<file path="src/rtl/kbd_pwm_bank_if.sv">
// Decoded PS/2 byte strobe travelling from kbd_protocol into kbd_pwm_bank.
interface kbd_pwm_bank_if;
    logic       flag;
    logic [7:0] scancode;

    modport master (output flag, output scancode);
    modport slave  (input  flag, input  scancode);
endinterface

</file>
<file path="src/rtl/kbd_pwm_bank.sv">
// Multi-channel PWM bank steered by PS/2 make/break bytes.
// A small prefix tracker filters break codes and E0-extended keys. Per-channel
// duty registers are edited with saturating arithmetic. Each channel compares
// a free-running counter against a shadow copy of its duty. The shadow is only
// reloaded at the counter wrap, so an output never changes duty mid-period.
module kbd_pwm_bank #(
    parameter int CHANNELS = 4,
    parameter int WIDTH    = 8,
    parameter int STEP     = 16,
    parameter int PRESCALE = 4
) (
    input  logic                clk,
    input  logic                reset,
    kbd_pwm_bank_if.slave       kbd,
    output logic [CHANNELS-1:0] pwm,
    output logic [2:0]          sel_ch,
    output logic [WIDTH-1:0]    duty_mon,
    output logic                period_tick
);
    localparam int               PW         = (PRESCALE > 1) ? $clog2(PRESCALE) : 1;
    localparam logic [PW-1:0]    PRESC_LAST = PW'(PRESCALE - 1);
    localparam logic [PW-1:0]    PRESC_ONE  = PW'(1);
    localparam logic [WIDTH-1:0] DUTY_MAX   = {WIDTH{1'b1}};
    localparam logic [WIDTH-1:0] CNT_ONE    = WIDTH'(1);
    localparam logic [WIDTH:0]   STEP_W     = (WIDTH + 1)'(STEP);
    localparam logic [WIDTH:0]   ONE_W      = (WIDTH + 1)'(1);
    localparam logic [3:0]       CH_LIMIT   = 4'(CHANNELS);

    typedef enum logic [1:0] {ST_IDLE, ST_BRK, ST_EXT, ST_EXT_BRK} state_t;
    typedef enum logic [2:0] {ACT_NONE, ACT_SEL, ACT_INC, ACT_DEC,
                              ACT_ZERO, ACT_FULL, ACT_FINC, ACT_FDEC} act_t;

    // Add in WIDTH+1 bits so the carry is visible, then clamp to full scale.
    function automatic logic [WIDTH-1:0] sat_add(input logic [WIDTH-1:0] a, input logic [WIDTH:0] d);
        logic [WIDTH:0] s;
        s = {1'b0, a} + d;
        if (s > {1'b0, DUTY_MAX}) sat_add = DUTY_MAX;
        else                      sat_add = s[WIDTH-1:0];
    endfunction

    // Subtract in WIDTH+1 bits; a borrow into the top bit means underflow.
    function automatic logic [WIDTH-1:0] sat_sub(input logic [WIDTH-1:0] a, input logic [WIDTH:0] d);
        logic [WIDTH:0] s;
        s = {1'b0, a} - d;
        if (s[WIDTH]) sat_sub = '0;
        else          sat_sub = s[WIDTH-1:0];
    endfunction

    // Number-row keys 1..8 map to channels 0..7; anything else returns 4'hF.
    function automatic logic [3:0] chan_index(input logic [7:0] code);
        case (code)
            8'h16:   chan_index = 4'd0;
            8'h1E:   chan_index = 4'd1;
            8'h26:   chan_index = 4'd2;
            8'h25:   chan_index = 4'd3;
            8'h2E:   chan_index = 4'd4;
            8'h36:   chan_index = 4'd5;
            8'h3D:   chan_index = 4'd6;
            8'h3E:   chan_index = 4'd7;
            default: chan_index = 4'hF;
        endcase
    endfunction

    // Action for a plain (non-prefixed) make code.
    function automatic act_t make_action(input logic [7:0] code);
        case (code)
            8'h16, 8'h1E, 8'h26, 8'h25,
            8'h2E, 8'h36, 8'h3D, 8'h3E: make_action = ACT_SEL;
            8'h3C:                      make_action = ACT_INC;
            8'h23:                      make_action = ACT_DEC;
            8'h1A:                      make_action = ACT_ZERO;
            8'h2B:                      make_action = ACT_FULL;
            default:                    make_action = ACT_NONE;
        endcase
    endfunction

    state_t             state_r, state_nxt_s;
    act_t               act_s;
    logic [3:0]         sel_idx_s;
    logic [2:0]         sel_r, sel_nxt_s;
    logic [WIDTH-1:0]   duty_r     [CHANNELS];
    logic [WIDTH-1:0]   duty_nxt_s [CHANNELS];
    logic [WIDTH-1:0]   shadow_r     [CHANNELS];
    logic [WIDTH-1:0]   shadow_nxt_s [CHANNELS];
    logic [WIDTH-1:0]   duty_mon_r, duty_mon_nxt_s;
    logic [PW-1:0]      presc_r, presc_nxt_s;
    logic [WIDTH-1:0]   cnt_r, cnt_nxt_s;
    logic               tick_s, wrap_s;
    logic [CHANNELS-1:0] pwm_r, pwm_nxt_s;
    logic               period_tick_r;

    // Prefix tracker: decide the next prefix state and which action this byte triggers.
    always_comb begin
        state_nxt_s = state_r;
        act_s       = ACT_NONE;
        if (kbd.flag) begin
            case (state_r)
                ST_IDLE: begin
                    if (kbd.scancode == 8'hF0) begin
                        state_nxt_s = ST_BRK;
                    end else if (kbd.scancode == 8'hE0) begin
                        state_nxt_s = ST_EXT;
                    end else begin
                        state_nxt_s = ST_IDLE;
                        act_s       = make_action(kbd.scancode);
                    end
                end
                ST_EXT: begin
                    if (kbd.scancode == 8'hF0) begin
                        state_nxt_s = ST_EXT_BRK;
                    end else begin
                        state_nxt_s = ST_IDLE;
                        if (kbd.scancode == 8'h75)      act_s = ACT_FINC;
                        else if (kbd.scancode == 8'h72) act_s = ACT_FDEC;
                        else                            act_s = ACT_NONE;
                    end
                end
                ST_BRK, ST_EXT_BRK: state_nxt_s = ST_IDLE;
                default:            state_nxt_s = ST_IDLE;
            endcase
        end else begin
            state_nxt_s = state_r;
        end
    end

    // Apply the decoded action to the selection and the selected duty register.
    always_comb begin
        sel_idx_s = chan_index(kbd.scancode);
        if (act_s == ACT_SEL && sel_idx_s < CH_LIMIT) sel_nxt_s = sel_idx_s[2:0];
        else                                          sel_nxt_s = sel_r;
        for (int i = 0; i < CHANNELS; i++) begin
            duty_nxt_s[i] = duty_r[i];
            if (3'(i) == sel_r) begin
                case (act_s)
                    ACT_INC:  duty_nxt_s[i] = sat_add(duty_r[i], STEP_W);
                    ACT_DEC:  duty_nxt_s[i] = sat_sub(duty_r[i], STEP_W);
                    ACT_FINC: duty_nxt_s[i] = sat_add(duty_r[i], ONE_W);
                    ACT_FDEC: duty_nxt_s[i] = sat_sub(duty_r[i], ONE_W);
                    ACT_ZERO: duty_nxt_s[i] = '0;
                    ACT_FULL: duty_nxt_s[i] = DUTY_MAX;
                    default:  duty_nxt_s[i] = duty_r[i];
                endcase
            end else begin
                duty_nxt_s[i] = duty_r[i];
            end
        end
        duty_mon_nxt_s = '0;
        for (int i = 0; i < CHANNELS; i++) begin
            duty_mon_nxt_s = duty_mon_nxt_s | (duty_nxt_s[i] & {WIDTH{3'(i) == sel_nxt_s}});
        end
    end

    // Timebase: prescaler, period counter, shadow reload at wrap and the next PWM levels.
    always_comb begin
        tick_s = (presc_r == PRESC_LAST);
        if (tick_s) begin
            presc_nxt_s = '0;
            cnt_nxt_s   = cnt_r + CNT_ONE;
        end else begin
            presc_nxt_s = presc_r + PRESC_ONE;
            cnt_nxt_s   = cnt_r;
        end
        wrap_s = tick_s && (cnt_r == DUTY_MAX);
        for (int i = 0; i < CHANNELS; i++) begin
            shadow_nxt_s[i] = wrap_s ? duty_r[i] : shadow_r[i];
            pwm_nxt_s[i]    = (cnt_nxt_s < shadow_nxt_s[i]);
        end
    end

    // State and output registers with synchronous active-low reset.
    always_ff @(posedge clk) begin
        if (!reset) begin
            state_r       <= ST_IDLE;
            sel_r         <= 3'd0;
            duty_mon_r    <= '0;
            presc_r       <= '0;
            cnt_r         <= '0;
            pwm_r         <= '0;
            period_tick_r <= 1'b0;
            for (int i = 0; i < CHANNELS; i++) begin
                duty_r[i]   <= '0;
                shadow_r[i] <= '0;
            end
        end else begin
            state_r       <= state_nxt_s;
            sel_r         <= sel_nxt_s;
            duty_mon_r    <= duty_mon_nxt_s;
            presc_r       <= presc_nxt_s;
            cnt_r         <= cnt_nxt_s;
            pwm_r         <= pwm_nxt_s;
            period_tick_r <= wrap_s;
            for (int i = 0; i < CHANNELS; i++) begin
                duty_r[i]   <= duty_nxt_s[i];
                shadow_r[i] <= shadow_nxt_s[i];
            end
        end
    end

    assign pwm         = pwm_r;
    assign sel_ch      = sel_r;
    assign duty_mon    = duty_mon_r;
    assign period_tick = period_tick_r;
endmodule

</file>
<file path="src/flat_wrapper.sv">
// flat-port wrapper written by rule: the top's interface ports become plain ports
module kbd_pwm_bank_flat 
#(
    parameter int CHANNELS = 4,
    parameter int WIDTH    = 8,
    parameter int STEP     = 16,
    parameter int PRESCALE = 4
)
  (clk, reset, pwm, sel_ch, duty_mon, period_tick, kbd_flag, kbd_scancode);
  kbd_pwm_bank_if kbd_i ();
  input  logic clk;
  input  logic reset;
  output logic [CHANNELS-1:0] pwm;
  output logic [2:0] sel_ch;
  output logic [WIDTH-1:0] duty_mon;
  output logic period_tick;
  input wire logic [$bits(kbd_i.flag)-1:0] kbd_flag;
  input wire logic [$bits(kbd_i.scancode)-1:0] kbd_scancode;
  assign kbd_i.flag = kbd_flag;
  assign kbd_i.scancode = kbd_scancode;
  kbd_pwm_bank #(.CHANNELS(CHANNELS), .WIDTH(WIDTH), .STEP(STEP), .PRESCALE(PRESCALE)) u_core (.clk(clk), .reset(reset), .kbd(kbd_i), .pwm(pwm), .sel_ch(sel_ch), .duty_mon(duty_mon), .period_tick(period_tick));
endmodule
</file>
<file path="config.mk">
export PLATFORM = ihp-sg13g2
export DESIGN_NAME = kbd_pwm_bank_flat
export DESIGN_NICKNAME = d
export VERILOG_FILES = /design/src/rtl/kbd_pwm_bank_if.sv /design/src/rtl/kbd_pwm_bank.sv /design/src/flat_wrapper.sv
export SDC_FILE = /design/constraint.sdc
export NUM_CORES = 1
export LEC_CHECK = 0
export BUFFER_PORTS_ARGS = -buffer_cell sg13g2_buf_1
export CORE_MARGIN = 17
export CORE_UTILIZATION = 40
export DETAILED_ROUTE_END_ITERATION = 12
export HOLD_SLACK_MARGIN = 0.05
export PLACE_DENSITY_LB_ADDON = 0.3
export SYNTH_ARGS = -nofsm -noshare
export SYNTH_HDL_FRONTEND = slang
export SYNTH_SLANG_ARGS = --single-unit
</file>
<file path="constraint.sdc">
create_clock -name clk -period 1.75 [get_ports clk]
set_input_delay 0.175 -clock clk [delete_from_list [all_inputs] [get_ports clk]]
set_output_delay 0.175 -clock clk [all_outputs]
set_load 0.1 [all_outputs]
</file>
<file path="ihp-sg13g2_excerpts/config.mk">
# From ihp-sg13g2/config.mk (excerpt)
# The design's config.mk overrides what is set with ?=.
export DONT_USE_CELLS += \
sg13g2_lgcp_1 \
sg13g2_sighold \
sg13g2_slgcp_1 \
sg13g2_dfrbp_2
export IO_PLACER_V ?= Metal2
export IO_PLACER_H ?= Metal3
export MIN_ROUTING_LAYER    ?= Metal2
export MAX_ROUTING_LAYER    ?= Metal5
</file>
<file path="ihp-sg13g2_excerpts/tech.lef">
# From ihp-sg13g2/lef/sg13g2_tech.lef (excerpt)
LAYER Metal2
  TYPE ROUTING ;
  DIRECTION VERTICAL ;
  PITCH 0.48 ;
  WIDTH 0.20 ;
END Metal2
LAYER Metal3
  TYPE ROUTING ;
  DIRECTION HORIZONTAL ;
  PITCH 0.42 ;
  WIDTH 0.20 ;
END Metal3
LAYER Metal4
  TYPE ROUTING ;
  DIRECTION VERTICAL ;
  PITCH 0.48 ;
  WIDTH 0.20 ;
END Metal4
LAYER Metal5
  TYPE ROUTING ;
  DIRECTION HORIZONTAL ;
  PITCH 0.42 ;
  WIDTH 0.20 ;
END Metal5
# From ihp-sg13g2/lef/sg13g2_stdcell.lef (excerpt)
SITE CoreSite
  CLASS CORE ;
  SIZE 0.48 BY 3.78 ;
END CoreSite
</file>
<file path="ihp-sg13g2_excerpts/setRC.tcl">
# From ihp-sg13g2/setRC.tcl (excerpt)
# Resistance in kohm and capacitance in pF, per um of wire. Final timing uses extracted values instead.
set_layer_rc -layer Metal2 -resistance 2.53519E-03 -capacitance 1.69121E-04
set_layer_rc -layer Metal3 -resistance 1.54329E-03 -capacitance 1.82832E-04
set_layer_rc -layer Metal4 -resistance 6.31424E-04 -capacitance 1.66454E-04
set_layer_rc -layer Metal5 -resistance 6.84051E-04 -capacitance 8.57431E-05
set_wire_rc -signal -resistance 2.07259E-03 -capacitance 1.73072E-04
set_wire_rc -clock -resistance 2.48603E-03 -capacitance 1.44812E-04
</file>
<file path="ihp-sg13g2_excerpts/cells.lib">
/* Parts of the Liberty data used for synthesis and timing (excerpt, values as in the source). It
   holds, for a selection of cell families, the type with the most total area after synthesis of run
   1. Some cells of the worst setup path after synthesis of run 1 are included. Some of that path's
   arcs have their delay table, with only the index points near the path's slews and loads. Of an
   arc's conditions, only those that set its delay on the path are kept. Further tables are
   examples, with their first few index points only. Everything else is left out. */
/* ihp-sg13g2/lib/sg13g2_stdcell_typ_1p20V_25C.lib */
library (sg13g2_stdcell_typ_1p20V_25C) {
  delay_model : table_lookup;
  capacitive_load_unit (1,pf);
  leakage_power_unit : "1pW";
  time_unit : "1ns";
  voltage_unit : "1V";
  input_threshold_pct_fall : 50;
  input_threshold_pct_rise : 50;
  nom_temperature : 25;
  nom_voltage : 1.2;
  output_threshold_pct_fall : 50;
  output_threshold_pct_rise : 50;
  slew_lower_threshold_pct_fall : 20;
  slew_lower_threshold_pct_rise : 20;
  slew_upper_threshold_pct_fall : 80;
  slew_upper_threshold_pct_rise : 80;
  operating_conditions (sg13g2_stdcell_typ_1p20V_25C) {
    process : 1;
    temperature : 25;
    voltage : 1.2;
  }
  power_lut_template (POWER_7x7ds1) {
    variable_1 : input_transition_time;
    variable_2 : total_output_net_capacitance;
  }
  lu_table_template (TIMING_DELAY_7x7ds1) {
    variable_1 : input_net_transition;
    variable_2 : total_output_net_capacitance;
  }
  power_lut_template (passive_POWER_7x1ds1) {
    variable_1 : input_transition_time;
  }
  cell (sg13g2_a221oi_1) {
    area : 14.5152;
    pin (Y) {
      direction : "output";
      function : "!((A1*A2)+(B1*B2)+C1)";
      timing () {
        related_pin : "A1";
        timing_sense : negative_unate;
        timing_type : combinational;
        when : "(A2 * B1 * !B2 * !C1)";
        cell_rise (TIMING_DELAY_7x7ds1) {
          index_1 ("0.0186, 0.0966");
          index_2 ("0.001, 0.0234, 0.039");
          values ( \
            "0.10679, 0.30735, 0.444921", \
            "0.135137, 0.3378, 0.475713" \
          );
        }
      }
    }
    pin (A1) {
      direction : "input";
      capacitance : 0.00296655;
      rise_capacitance : 0.00294125;
      fall_capacitance : 0.00299185;
    }
    pin (A2) {
      direction : "input";
      capacitance : 0.00300247;
      rise_capacitance : 0.00305076;
      fall_capacitance : 0.00295419;
    }
    pin (B1) {
      direction : "input";
      capacitance : 0.00292453;
      rise_capacitance : 0.00291621;
      fall_capacitance : 0.00293285;
    }
    pin (B2) {
      direction : "input";
      capacitance : 0.00302059;
      rise_capacitance : 0.00308525;
      fall_capacitance : 0.00295594;
    }
    pin (C1) {
      direction : "input";
      capacitance : 0.0028559;
      rise_capacitance : 0.00293337;
      fall_capacitance : 0.00277843;
    }
  }
  cell (sg13g2_dfrbpq_1) {
    area : 48.9888;
    cell_leakage_power : 510.516;
    pin (Q) {
      direction : "output";
      function : "IQ";
      timing () {
        related_pin : "CLK";
        timing_sense : non_unate;
        timing_type : rising_edge;
        cell_rise (TIMING_DELAY_7x7ds1) {
          index_1 ("0.0186, 0.0966, 0.174");
          index_2 ("0.108, 0.18");
          values ( \
            "0.456284, 0.655461", \
            "0.494267, 0.693571", \
            "0.519756, 0.718981" \
          );
        }
      }
    }
    pin (CLK) {
      direction : "input";
      capacitance : 0.00276968;
      rise_capacitance : 0.00296935;
      fall_capacitance : 0.00253673;
      internal_power () {
        rise_power (passive_POWER_7x1ds1) {
          index_1 ("0.0186, 0.0966, 0.174");
          values ( \
            "0.0110468, 0.0106605, 0.0106869" \
          );
        }
      }
    }
    pin (D) {
      direction : "input";
      capacitance : 0.00141962;
      rise_capacitance : 0.00140953;
      fall_capacitance : 0.00142972;
    }
    pin (RESET_B) {
      direction : "input";
      capacitance : 0.00508666;
      rise_capacitance : 0.00509659;
      fall_capacitance : 0.00507838;
    }
    ff (IQ,IQN) {
      clear : "RESET_B'";
      clocked_on : "CLK";
      next_state : "D";
    }
  }
  cell (sg13g2_nand3_1) {
    area : 9.072;
    pin (Y) {
      direction : "output";
      function : "!(A*B*C)";
      timing () {
        related_pin : "B";
        timing_sense : negative_unate;
        timing_type : combinational;
        cell_fall (TIMING_DELAY_7x7ds1) {
          index_1 ("0.0186, 0.0966");
          index_2 ("0.001, 0.0234");
          values ( \
            "0.0533148, 0.188643", \
            "0.0793009, 0.223065" \
          );
        }
      }
    }
    pin (A) {
      direction : "input";
      capacitance : 0.00287977;
      rise_capacitance : 0.00291574;
      fall_capacitance : 0.0028438;
    }
    pin (B) {
      direction : "input";
      capacitance : 0.00300949;
      rise_capacitance : 0.00311491;
      fall_capacitance : 0.00290407;
    }
    pin (C) {
      direction : "input";
      capacitance : 0.00297917;
      rise_capacitance : 0.00310025;
      fall_capacitance : 0.00285809;
    }
  }
  cell (sg13g2_nor2_1) {
    area : 7.2576;
    cell_leakage_power : 82.9235;
    pin (Y) {
      direction : "output";
      function : "!(A+B)";
    }
    pin (A) {
      direction : "input";
      capacitance : 0.00304068;
      rise_capacitance : 0.00301218;
      fall_capacitance : 0.00306918;
    }
    pin (B) {
      direction : "input";
      capacitance : 0.00291906;
      rise_capacitance : 0.00299277;
      fall_capacitance : 0.00284534;
    }
  }
  cell (sg13g2_nor2b_1) {
    area : 9.072;
    pin (Y) {
      direction : "output";
      function : "!(A+!B_N)";
      timing () {
        related_pin : "B_N";
        timing_sense : positive_unate;
        timing_type : combinational;
        cell_rise (TIMING_DELAY_7x7ds1) {
          index_1 ("0.0186, 0.0966, 0.174, 0.3294, 0.6408");
          index_2 ("0.001, 0.0234, 0.039");
          values ( \
            "0.0718906, 0.203199, 0.292994", \
            "0.105429, 0.236985, 0.327056", \
            "0.126989, 0.258726, 0.348764", \
            "0.15766, 0.290193, 0.380441", \
            "0.199678, 0.335331, 0.425212" \
          );
        }
      }
    }
    pin (A) {
      direction : "input";
      capacitance : 0.00292348;
      rise_capacitance : 0.00299738;
      fall_capacitance : 0.00284958;
    }
    pin (B_N) {
      direction : "input";
      capacitance : 0.00226593;
      rise_capacitance : 0.00229613;
      fall_capacitance : 0.00223574;
    }
  }
  cell (sg13g2_o21ai_1) {
    area : 9.072;
    cell_leakage_power : 126.64;
    pin (Y) {
      direction : "output";
      function : "!((A1+A2)*B1)";
      timing () {
        related_pin : "A1";
        timing_sense : negative_unate;
        timing_type : combinational;
        cell_rise (TIMING_DELAY_7x7ds1) {
          index_1 ("0.0186, 0.0966, 0.174");
          index_2 ("0.001, 0.0234");
          values ( \
            "0.0668415, 0.223627", \
            "0.0953483, 0.256032", \
            "0.113884, 0.283765" \
          );
        }
      }
      internal_power () {
        related_pin : "B1";
        rise_power (POWER_7x7ds1) {
          index_1 ("0.0186, 0.0966, 0.174");
          index_2 ("0.001, 0.0234");
          values ( \
            "0.00172614, 0.00224959", \
            "0.00156982, 0.00200902", \
            "0.00172095, 0.00186158" \
          );
        }
      }
    }
    pin (A1) {
      direction : "input";
      capacitance : 0.00337155;
      rise_capacitance : 0.00346418;
      fall_capacitance : 0.00327892;
    }
    pin (A2) {
      direction : "input";
      capacitance : 0.0033406;
      rise_capacitance : 0.00352754;
      fall_capacitance : 0.00315366;
    }
    pin (B1) {
      direction : "input";
      capacitance : 0.00320963;
      rise_capacitance : 0.00329962;
      fall_capacitance : 0.00311964;
    }
  }
}
</file>
# Cells and area after synthesis of run 1, for the excerpt's cell types
# synth_cells_by_type
cell,count,area_um2
dfrbpq_1,92,4507.0
o21ai_1,96,870.9
nor2_1,98,711.2
nand3_1,45,408.2
a221oi_1,18,261.3
nor2b_1,8,72.6
other types (31),667,6759.2
all cells,1024,13590.4

# Cell delays on the worst setup path before layout of run 1
# No wires, ideal clock.
# synth_path_start
path_type,reg2reg
launch_clk_at_ns,0.0000
# synth_arcs
cell,pins,edges,in_slew_ns,load_cap_pF,cell_delay_ns
dfrbpq_1,CLK to Q,rise to rise,0.0000,0.1112,0.4562
nor2b_1,B_N to Y,rise to rise,0.4552,0.0111,0.2351
nor2b_1,B_N to Y,rise to rise,0.1594,0.0023,0.1305
buf_1,A to X,rise to rise,0.0514,0.0259,0.1366
nand4_1,B to Y,rise to fall,0.1140,0.0122,0.1944
o21ai_1,A1 to Y,fall to rise,0.1734,0.0031,0.1298
nand3_1,B to Y,rise to fall,0.0824,0.0055,0.1030
a221oi_1,A1 to Y,fall to rise,0.0772,0.0030,0.1460
a21oi_1,A1 to Y,rise to fall,0.1095,0.0014,0.0738
# synth_path_end
t_arrival_ns,1.6055
required_ns,1.6229
setup_slack_ns,0.0175

==> results of run 1 <==
-- worst max-delay path: cells and delay by family (launching register included) --
family                 cells  cell delay (ns)
buffers and inverters      7             0.55
AOI/OAI and AO/OA          4             0.43
and+or+nand+nor            6             0.83
DFF                        1             0.20
-- state kept, by name, indices dropped and copies added, names as in the netlist --
register / cells
u_core.shadow_r: 32
u_core.pwm: 4
u_core.duty_mon: 8
u_core.cnt_r: 8
u_core.duty_r: 32
u_core.sel_ch: 3
u_core.period_tick: 1
u_core.presc_r: 2
u_core.state_r: 2
-- placed cells by master (no fill, tap or decap), types with 24 or more instances in the layout --
master	Yosys	routed
a21oi_1	77	64
a22oi_1	33	33
and2_1	75	72
buf_1	71	299
buf_2	21	65
buf_8	13	45
dfrbpq_1	92	86
inv_1	31	35
mux2_1	35	32
nand2_1	89	84
nand3_1	45	45
nand4_1	24	24
nor2_1	98	82
o21ai_1	96	96
tiehi	1	92
-- per-stage QoR --
stage	power (mW)	setup slack, ns
after floorplan	2.99	0.0175
after global placement	3.04	-0.524
after detailed placement	3.04	-0.494
after CTS	5.13	-0.299
after global routing	5.25	-0.470
final	5.12	-0.409
-- power groups by stage --
stage | Clock [mW] | Sequential (mW) | Combinational (mW)
final | 2.08 | 2.85 | 0.188
after global placement | 0 | 2.88 | 0.164
after floorplan | 0 | 2.88 | 0.114
after global routing | 2.19 | 2.85 | 0.208
after CTS | 2.11 | 2.85 | 0.169
after detailed placement | 0 | 2.88 | 0.163
-- per-layer routing --
| metal | vias up | share of wire (%) | GRT usage [%] |
|---|---|---|---|
| Metal5 | - | 0.15 | 0 |
| Metal4 | 10 | 8.0 | 0.636 |
| Metal1 | 4373 | - | - |
| Metal2 | 4125 | 48 | 24.2 |
| Metal3 | 436 | 44 | 16.4 |
-- layout make-up --
type                    instances  area share [%]
repair buffers                428            23.1
flip-flops and latches         92            24.4
tie cells                      92            3.61
clock buffers                  17            4.05
multi-input cells             783            43.7
clock inverters                 4           0.118
inverters                      32           0.952
-- cell families after synthesis --
kind of cell,share of synthesized area (%)
AOI/OAI and AO/OA,18.6
xor gates and xnor gates,1.50
buffers and inverters,9.92
DFF,33.2
muxes,4.67
other,0.0534
and+or+nand+nor,32.1
-- what timing repair did --
action                     4_1_cts  5_1_grt
pin swaps                       96      112
setup endpoints to repair       40       47
setup buffers                   90       62
resized for setup               98      121
-- worst paths after layout --
path                            slack (ns)                     to                  start
worst max-delay path                 -0.41     u_core.duty_mon[4]      u_core.state_r[0]
worst min-delay path                  0.25     u_core.duty_mon[7]                  reset
worst max register to register       -0.41     u_core.duty_mon[4]      u_core.state_r[0]
worst min register to register        0.30  u_core.shadow_r[0][7]  u_core.shadow_r[0][7]
==> key figures, run 1 <==
Run status
  • Status: finished, violations left
  • Failing checks: max-fanout violations, negative setup slack

Power and ir drop
  • Leakage power: 1040 nW
  • Pint: 4.29 mW
  • Clock power share: 40.6%
  • Sequential share of power: 55.7%
  • Power per cell area: 277 nW/um2
  • Logic gate share of total power: 3.7%
  • Net Sw Power: 0.827 mW
  • Peak VDD IR: 10600 uV
  • Switching share of power: 16.2%

Floorplan
  • Row count: 48
  • Tap Count: 0
  • Initial Util: 40.7%
  • Die width: 218 um
  • Total core area: 33400 um2
  • Die Y: 218 um
  • Die ar.: 47700 um2
  • Boundary pin count: 27

Min path
  • Worst min-delay path class: primary input to register
  • Hold path depth: 3

STA
  • Post-route setup TNS: -8.23 ns
  • Worst Tran Pin Value: 0.442 ns
  • Clock skew: 0.0204 ns
  • Worst rel slew slack: 82.4%
  • Max-fanout violation count: 1
  • Final Critical Period: 2.16 ns
  • Final hold violations: 0
  • RSZ-0062 raised after global routing: yes
  • Setup-failing EPs final: 41
  • Hold Slack: 0.246 ns
  • Final worst-path setup slack: -0.409 ns
  • Max Fclk: 463 MHz
  • Tcrit/Tclk final: 123%
  • Final Slew Violations: 0

Drt
  • Routed Wire Length: 38000 um
  • DRC: 0
  • Wire length on Metal4: 3030 um
  • 1st-iter DRT viols: 695
  • Antenna-violating nets left: 0
  • Via count: 8944
  • Detailed Routing Iterations Pass 1: 4
  • Metal3 WL post-DR: 16700 um
  • Routed wire per std cell: 26.3 um
  • Wl on Metal2: 18200 um
  • Vias per Instance: 6.18

Clocking
  • Clock buffer count from CTS: 17
  • Cts hold-fix bufs: 0
  • CTS tree: built
  • H-tree depth: 4
  • Clk buf depth: 2
  • Clock transition at path regs: 0.03 ns
  • # clock sinks: 92
  • CTS root buf: buf_8
  • Worst-Skew Late Latency: 0.31 ns

Logic synthesis
  • YS warnings: 1
  • Ranking of synthesized cells by area: dfrbpq_1 33%, o21ai_1 6.4%, nor2_1 5.2%
  • Most instantiated cells after synthesis: 98 x nor2_1, 96 x o21ai_1, 92 x dfrbpq_1, 89 x nand2_1, 77 x a21oi_1
  • Syn_area_per_cell: 13.3 um2
  • Top_reg_cell synth: dfrbpq_1
  • Largest area contributor in the netlist: dfrbpq_1
  • Share of the yosys chip area belonging to registers: 33.2%
  • Synth Instances: 1024
  • Synthesis-stage register bit count: 92
  • Distinct cells, synth: 37
  • Most frequent cell after synthesis: nor2_1
  • Synth top area share: 33.2%
  • Mapped cell area: 13600 um2

Global route
  • Vias in the first global route: 8445
  • Largest net degree at the start of global routing: 17
  • First-pass GRT wire length: 55800 um
  • Initial antenna violation count: 0
  • Overall routing resource usage: 10.1%
  • Remaining global-route overflow: 0

Layout
  • Number of fillers in the final layout: 1896
  • Final cell count without fillers: 1448
  • Share of cells above drive strength 1: 16.4%
  • Final instance area: 18500 um2
  • Layout Utilization: 55.4%
  • Multi-input logic area: 8080 um2
  • P&R area growth vs syn: 36.0%
  • # diodes: 0
  • Nets: 1457
  • Register Area: 4520 um2

Setup path
  • R2R depth: 17
  • Crit path arrival time: 2.31 ns
  • Crit Path Max Fanout: 4
  • CP Data Required Time: 1.91 ns
  • Critical path, cell by cell: or2_1 -> buf_2 -> buf_1 -> nor3_2 -> nand3_1 -> nand3_1 -> buf_1 -> buf_2 -> and3_1 -> buf_8 -> buf_16 -> buf_8 -> a221oi_1 -> or2_1 -> a22oi_1 -> a22oi_1 -> o21ai_1
  • Crit Path Category: register to register
  • CP Launch Type: register
  • CP Capture Type: register
  • Largest stage delay, worst path: 0.20 ns
  • Slowest-stage cell, CP: dfrbpq_2

Place
  • Placed Cells incl. Taps: 1341
  • Post-DP HPWL: 27900 um
  • Port Buf Inserts: 26
  • GP Congestion: 0.505
  • Placed inst area: 15900 um2

Flow run
  • Max cap viols: 0
(Power assumes the default switching activity.)
==> run 2: changes to the inputs <==
CTS_CLUSTER_DIAMETER = 60   (was unset)
PLACE_DENSITY_LB_ADDON = 0.12   (was 0.3)
==> key figures, run 2 (synthesis gave the netlist of run 1 again) <==
Run status
  • Status: finished, violations left (unchanged)
  • Failing checks: max-fanout violations, negative setup slack (unchanged)

Flow run
  • Max cap viols: 0 (unchanged)

STA
  • Setup-failing EPs final: 41 (unchanged)
  • Worst Tran Pin Value: 0.425 ns (was 0.442 ns)
  • RSZ-0062 raised after global routing: yes (unchanged)
  • Final Slew Violations: 0 (unchanged)
  • Final worst-path setup slack: -0.264 ns (was -0.409 ns)
  • Clock skew: 0.0130 ns (was 0.0204 ns)
  • Final Critical Period: 2.01 ns (was 2.16 ns)
  • Max-fanout violation count: 1 (unchanged)
  • Final hold violations: 0 (unchanged)
  • Hold Slack: 0.216 ns (was 0.246 ns)
  • Post-route setup TNS: -4.77 ns (was -8.23 ns)
  • Worst rel slew slack: 83.0% (was 82.4%)
  • Tcrit/Tclk final: 115% (was 123%)
  • Max Fclk: 496 MHz (was 463 MHz)

Floorplan
  • Die Y: 218 um (unchanged)
  • Die width: 218 um (unchanged)
  • Row count: 48 (unchanged)
  • Boundary pin count: 27 (unchanged)
  • Die ar.: 47700 um2 (unchanged)
  • Tap Count: 0 (unchanged)
  • Initial Util: 40.7% (unchanged)
  • Total core area: 33400 um2 (unchanged)

Layout
  • Nets: 1448 (was 1457)
  • Share of cells above drive strength 1: 13.4% (was 16.4%)
  • # diodes: 0 (unchanged)
  • Register Area: 4510 um2 (was 4520 um2)
  • Commonest cells after routing, fill and taps aside: 317 x buf_1, 96 x o21ai_1, 92 x tiehi (was 299 x buf_1, 96 x o21ai_1, 92 x tiehi)
  • Top Registers: u_core.duty_r: 32 flops, u_core.shadow_r: 32 flops (unchanged)
  • Most common cell after layout, fill and taps aside: buf_1 (unchanged)
  • P&R area growth vs syn: 32.3% (was 36.0%)
  • Final cell count without fillers: 1439 (was 1448)
  • Number of fillers in the final layout: 2013 (was 1896)
  • Multi-input logic area: 8000 um2 (was 8080 um2)

Drt
  • Via count: 8489 (was 8944)
  • Routed Wire Length: 36300 um (was 38000 um)
  • DRC: 0 (unchanged)
  • Detailed Routing Iterations Pass 1: 5 (was 4)
  • Vias per Instance: 5.90 (was 6.18)
  • 1st-iter DRT viols: 596 (was 695)
  • Antenna-violating nets left: 0 (unchanged)
  • Routed wire per std cell: 25.2 um (was 26.3 um)

Min path
  • Worst hold path startpoint: kbd_scancode[7] (was reset)
  • Worst min-delay path class: primary input to register (unchanged)

Setup path
  • Top cell family by delay on the critical path: simple AND/OR/NAND/NOR gates (unchanged)
  • Buf+Inv Stages, Crit Path: 3 (was 7)
  • Crit Path Category: register to register (unchanged)
  • CP Data Required Time: 1.88 ns (was 1.91 ns)
  • Reg2reg start: u_core.state_r[1] (was u_core.state_r[0])
  • Crit Path Max Fanout: 6 (was 4)
  • Crit path arrival time: 2.15 ns (was 2.31 ns)
  • CP Launch Type: register (unchanged)
  • CP Capture Type: register (unchanged)
  • Critical path, cell by cell: or2_1 -> buf_1 -> nor3_2 -> nand3_1 -> buf_2 -> and3_2 -> and3_2 -> buf_8 -> a221oi_1 -> nand4_1 -> a21oi_2 -> nand3b_1 -> nand4_1 (was or2_1 -> buf_2 -> buf_1 -> nor3_2 -> nand3_1 -> nand3_1 -> buf_1 -> buf_2 -> and3_1 -> buf_8 -> buf_16 -> buf_8 -> a221oi_1 -> or2_1 -> a22oi_1 -> a22oi_1 -> o21ai_1)
  • Crit path from: u_core.state_r[1] (was u_core.state_r[0])
  • Largest stage delay, worst path: 0.20 ns (about the same)
  • Slowest-stage cell, CP: nand4_1 (was dfrbpq_2)

Power and ir drop
  • Power per cell area: 284 nW/um2 (was 277 nW/um2)
  • Peak VDD IR: 13400 uV (was 10600 uV)
  • Leakage power: 1040 nW (about the same)

Global route
  • First-pass GRT wire length: 55000 um (was 55800 um)
  • Remaining global-route overflow: 0 (unchanged)
  • Largest net degree at the start of global routing: 17 (unchanged)
  • Vias in the first global route: 8308 (was 8445)
  • Initial antenna violation count: 0 (unchanged)
  • Overall routing resource usage: 10.0% (was 10.1%)

Clocking
  • Cts hold-fix bufs: 0 (unchanged)
  • CTS tree: built (unchanged)
  • Clock transition at path regs: 0.03 ns (about the same)
  • CTS root buf: buf_8 (unchanged)
  • Clk buf depth: 2 (unchanged)
  • Clock buffer count from CTS: 17 (unchanged)
  • H-tree depth: 4 (unchanged)
  • # clock sinks: 92 (unchanged)
  • Worst-Skew Late Latency: 0.30 ns (was 0.31 ns)

Place
  • Placed Cells incl. Taps: 1352 (was 1341)
  • Post-DP HPWL: 28800 um (was 27900 um)
  • Port Buf Inserts: 26 (unchanged)
  • GP Congestion: 0.489 (was 0.505)
==> run 2: changes by cell type in the layout (fill, tap and decap cells not counted), moves of 3 or more <==
cell,previous run,this run
buf_1,299,317
buf_2,65,56
buf_8,45,38
buf_4,14,8
buf_16,22,17
a21oi_1,64,68
a21oi_2,16,12
mux2_1,32,35
mux2_2,3,0
==> run 2: metrics by stage <==
stage | total power, mW | setup slack, ns | util (%) | instance area (um2)
after floorplan | 2.99 | 0.0175 | - | 14300
after global placement | 3.05 | -0.487 | 47.9 | 16000
after detailed placement | 3.05 | -0.472 | 47.9 | 16000
after CTS | 5.14 | -0.208 | 52.1 | 17400
after global routing | 5.26 | -0.370 | 53.9 | 18000
final | 5.11 | -0.264 | 53.9 | 18000
==> run 2: final cells by class <==
cell class,count,share of cell area [%]
Inverter,32,0.989
Clock buffer,17,4.17
Timing Repair Buffer,419,21.4
Sequential cell,92,25.1
Tie cell,92,3.71
Multi-Input combinational cell,783,44.5
Clock inverter,4,0.121
==> run 2: timing repair <==
item                       CTS  global route
resized for setup           73            59
setup endpoints to repair   38            44
pin swaps                   75           106
setup buffers               40            48
==> run 2: routing by layer <==
metal	part of all wire, %	up-vias	routed length, um	track usage [%]
Metal5	0.24	-	88	0
Metal4	5.5	8	2010	0.433
Metal3	46	274	16500	16.6
Metal2	49	3850	17600	23.8
Metal1	-	4357	-	-
==> run 2: worst paths after layout <==
| kind | slack [ns] | to | cells after the start |
|---|---|---|---|
| worst min-delay path | 0.22 | u_core.state_r[1] | 6 |
| worst max-delay path | -0.26 | u_core.duty_mon[7] | 13 |
| worst min register to register | 0.28 | u_core.presc_r[0] | 1 |
| worst max register to register | -0.26 | u_core.duty_mon[7] | 13 |
==> run 2: worst min-delay path: stages <==
cell and delay (ns):
buf_1 0.06, buf_1 0.07, nand4_1 0.05, nor3_1 0.04
a21oi_1 0.04, nor2_1 0.03
==> run 2: power by group <==
part           switching [mW]  internal [mW]  total, mW
Combinational           0.119         0.0621      0.182
Sequential            0.00301           2.85       2.86
Clock                   0.690           1.38       2.07
Total                   0.813           4.29       5.11
==> run 3: changes to the inputs <==
CELL_PAD_IN_SITES_DETAIL_PLACEMENT = 0   (was unset)
CELL_PAD_IN_SITES_GLOBAL_PLACEMENT = 1   (was unset)
HOLD_SLACK_MARGIN = 0.1   (was 0.05)
==> key figures, run 3 (synthesis gave the netlist of run 1 again) <==
Setup path
  • Crit Path Category: register to register (unchanged)
  • CP Launch Type: register (unchanged)
  • Crit path arrival time: 2.12 ns (was 2.15 ns)
  • R2R setup slack: -0.20 ns (was -0.26 ns)
  • Crit Path Max Fanout: 5 (was 6)
  • R2R depth: 12 (was 13)
  • CP Capture Type: register (unchanged)
  • CP Data Required Time: 1.92 ns (was 1.88 ns)
  • Reg2reg start: u_core.state_r[1] (unchanged)
  • Reg-to-Reg End: u_core.duty_mon[2] (was u_core.duty_mon[7])

Drt
  • 1st-iter DRT viols: 545 (was 596)
  • Antenna-violating nets left: 0 (unchanged)
  • Vias per Instance: 5.91 (was 5.90)
  • Detailed Routing Iterations Pass 1: 4 (was 5)
  • Routed wire per std cell: 25.8 um (was 25.2 um)
  • Via count: 8505 (was 8489)
  • DRC: 0 (unchanged)
  • Routed Wire Length: 37100 um (was 36300 um)

Global route
  • First-pass GRT wire length: 56200 um (was 55000 um)
  • Initial antenna violation count: 0 (unchanged)
  • Overall routing resource usage: 10.3% (was 10.0%)
  • Remaining global-route overflow: 0 (unchanged)
  • Largest net degree at the start of global routing: 17 (unchanged)
  • Vias in the first global route: 8519 (was 8308)

Layout
  • Share of cells above drive strength 1: 14.9% (was 13.4%)
  • Most common cell after layout, fill and taps aside: buf_1 (unchanged)
  • Multi-input logic area: 8020 um2 (was 8000 um2)
  • # diodes: 0 (unchanged)
  • Nets: 1448 (unchanged)
  • Commonest cells after routing, fill and taps aside: 300 x buf_1, 96 x o21ai_1, 92 x tiehi (was 317 x buf_1, 96 x o21ai_1, 92 x tiehi)
  • Register Area: 4510 um2 (unchanged)
  • Top Registers: u_core.duty_r: 32 flops, u_core.shadow_r: 32 flops (unchanged)
  • Number of fillers in the final layout: 2001 (was 2013)
  • Layout Utilization: 54.0% (was 53.9%)
  • P&R area growth vs syn: 32.6% (was 32.3%)

Floorplan
  • Row count: 48 (unchanged)
  • Total core area: 33400 um2 (unchanged)
  • Initial Util: 40.7% (unchanged)
  • Die ar.: 47700 um2 (unchanged)
  • Die Y: 218 um (unchanged)
  • Tap Count: 0 (unchanged)
  • Boundary pin count: 27 (unchanged)
  • Die width: 218 um (unchanged)

Place
  • Post-DP HPWL: 29300 um (was 28800 um)
  • GP Congestion: 0.505 (was 0.489)
  • DP Worst Slack: -0.444 ns (was -0.472 ns)
  • Port Buf Inserts: 26 (unchanged)

Clocking
  • Worst-Skew Late Latency: 0.31 ns (was 0.30 ns)
  • # clock sinks: 92 (unchanged)
  • Clk buf depth: 2 (unchanged)
  • CTS root buf: buf_8 (unchanged)
  • Clock buffer count from CTS: 17 (unchanged)
  • CTS tree: built (unchanged)
  • H-tree depth: 4 (unchanged)
  • Clock transition at path regs: 0.03 ns (about the same)

STA
  • RSZ-0062 raised after global routing: yes (unchanged)
  • Final hold violations: 0 (unchanged)
  • Worst Tran Pin Value: 0.422 ns (was 0.425 ns)
  • Final Slew Violations: 0 (unchanged)
  • Tcrit/Tclk final: 111% (was 115%)
  • Clock skew: 0.0133 ns (was 0.0130 ns)
  • Final Critical Period: 1.95 ns (was 2.01 ns)
  • Setup-failing EPs final: 30 (was 41)
  • Max Fclk: 514 MHz (was 496 MHz)
  • Final worst-path setup slack: -0.197 ns (was -0.264 ns)
  • Max-fanout violation count: 1 (unchanged)
  • Worst rel slew slack: 83.2% (was 83.0%)

Min path
  • Hold EP: u_core.state_r[1] (unchanged)
  • Worst hold path startpoint: kbd_flag (was kbd_scancode[7])
  • Hold path depth: 4 (was 6)
  • Worst min-delay path class: primary input to register (unchanged)

Power and ir drop
  • Leakage power: 1040 nW (about the same)
  • Power per cell area: 284 nW/um2 (about the same)
  • Peak VDD IR: 13000 uV (was 13400 uV)
  • Total power: 5.12 mW (was 5.11 mW)

Flow run
  • Max cap viols: 0 (unchanged)

Run status
  • Failing checks: max-fanout violations, negative setup slack (unchanged)
  • Status: finished, violations left (unchanged)
==> run 3: per-layer routing <==
layer	global-route usage, %	up-vias	wire length, um
Metal4	0.479	4	2060
Metal3	16.9	291	16900
Metal2	24.4	3854	18100
Metal5	0	-	24
Metal1	-	4356	-
==> run 3: worst max-delay path, cell delays in order, from the launching register on <==
cell	delay, ns
dfrbpq_2	0.19
or2_1	0.15
or4_1	0.18
or3_1	0.17
and3_2	0.14
buf_2	0.10
and2_2	0.13
a21o_1	0.12
a22oi_1	0.08
nand3_1	0.14
buf_4	0.12
a221oi_1	0.19
a21oi_2	0.10
==> run 3: worst max path at each step <==
stage	slack [ns]	from	cells past startpoint	endpoint
finish	-0.20	u_core.state_r[1]	12	u_core.duty_mon[2]
global route	-0.32	u_core.state_r[1]	13	u_core.duty_mon[2]
CTS	-0.17	u_core.state_r[0]	13	u_core.duty_mon[2]
detailed placement	-0.44	kbd_scancode[4]	15	u_core.duty_mon[2]
global placement	-0.44	kbd_scancode[7]	13	u_core.duty_mon[2]
floorplan	0.02	u_core.sel_ch[0]	8	u_core.duty_mon[2]
==> run 3: cell type report <==
class / count / share of cell area [%]
clock buffers: 17 / 4.16
clock inverters: 4 / 0.121
inverters: 32 / 0.976
multi-input cells: 783 / 44.5
flip-flops and latches: 92 / 25.0
tie cells: 92 / 3.70
repair buffers: 419 / 21.5
==> run 3: timing repair <==
action	in CTS	in global routing
gates resized for setup	54	90
endpoints found under the setup margin	33	44
endpoints found under the hold margin	1	0
pin swaps	52	85
hold buffers	1	0
setup buffers	53	50
==> run 3: per-stage QoR <==
stage | instances | setup TNS [ns] | hold slack [ns] | area [um2]
2_1_floorplan | 1115 | 0 | 0.277 | 14300
3_3_place_gp | 1336 | -7.17 | 0.294 | 15900
3_5_place_dp | 1336 | -8.51 | 0.295 | 15900
4_1_cts | 1403 | -1.89 | 0.179 | 17300
5_1_grt | 1439 | -6.56 | 0.189 | 18000
6_report | 1439 | -2.60 | 0.178 | 18000
==> run 3: where the power goes <==
part           internal, mW  total [mW]  switching (mW)
logic                0.0641       0.184           0.119
clock network          1.38        2.08           0.703
registers              2.85        2.86         0.00323
total                  4.29        5.12           0.826
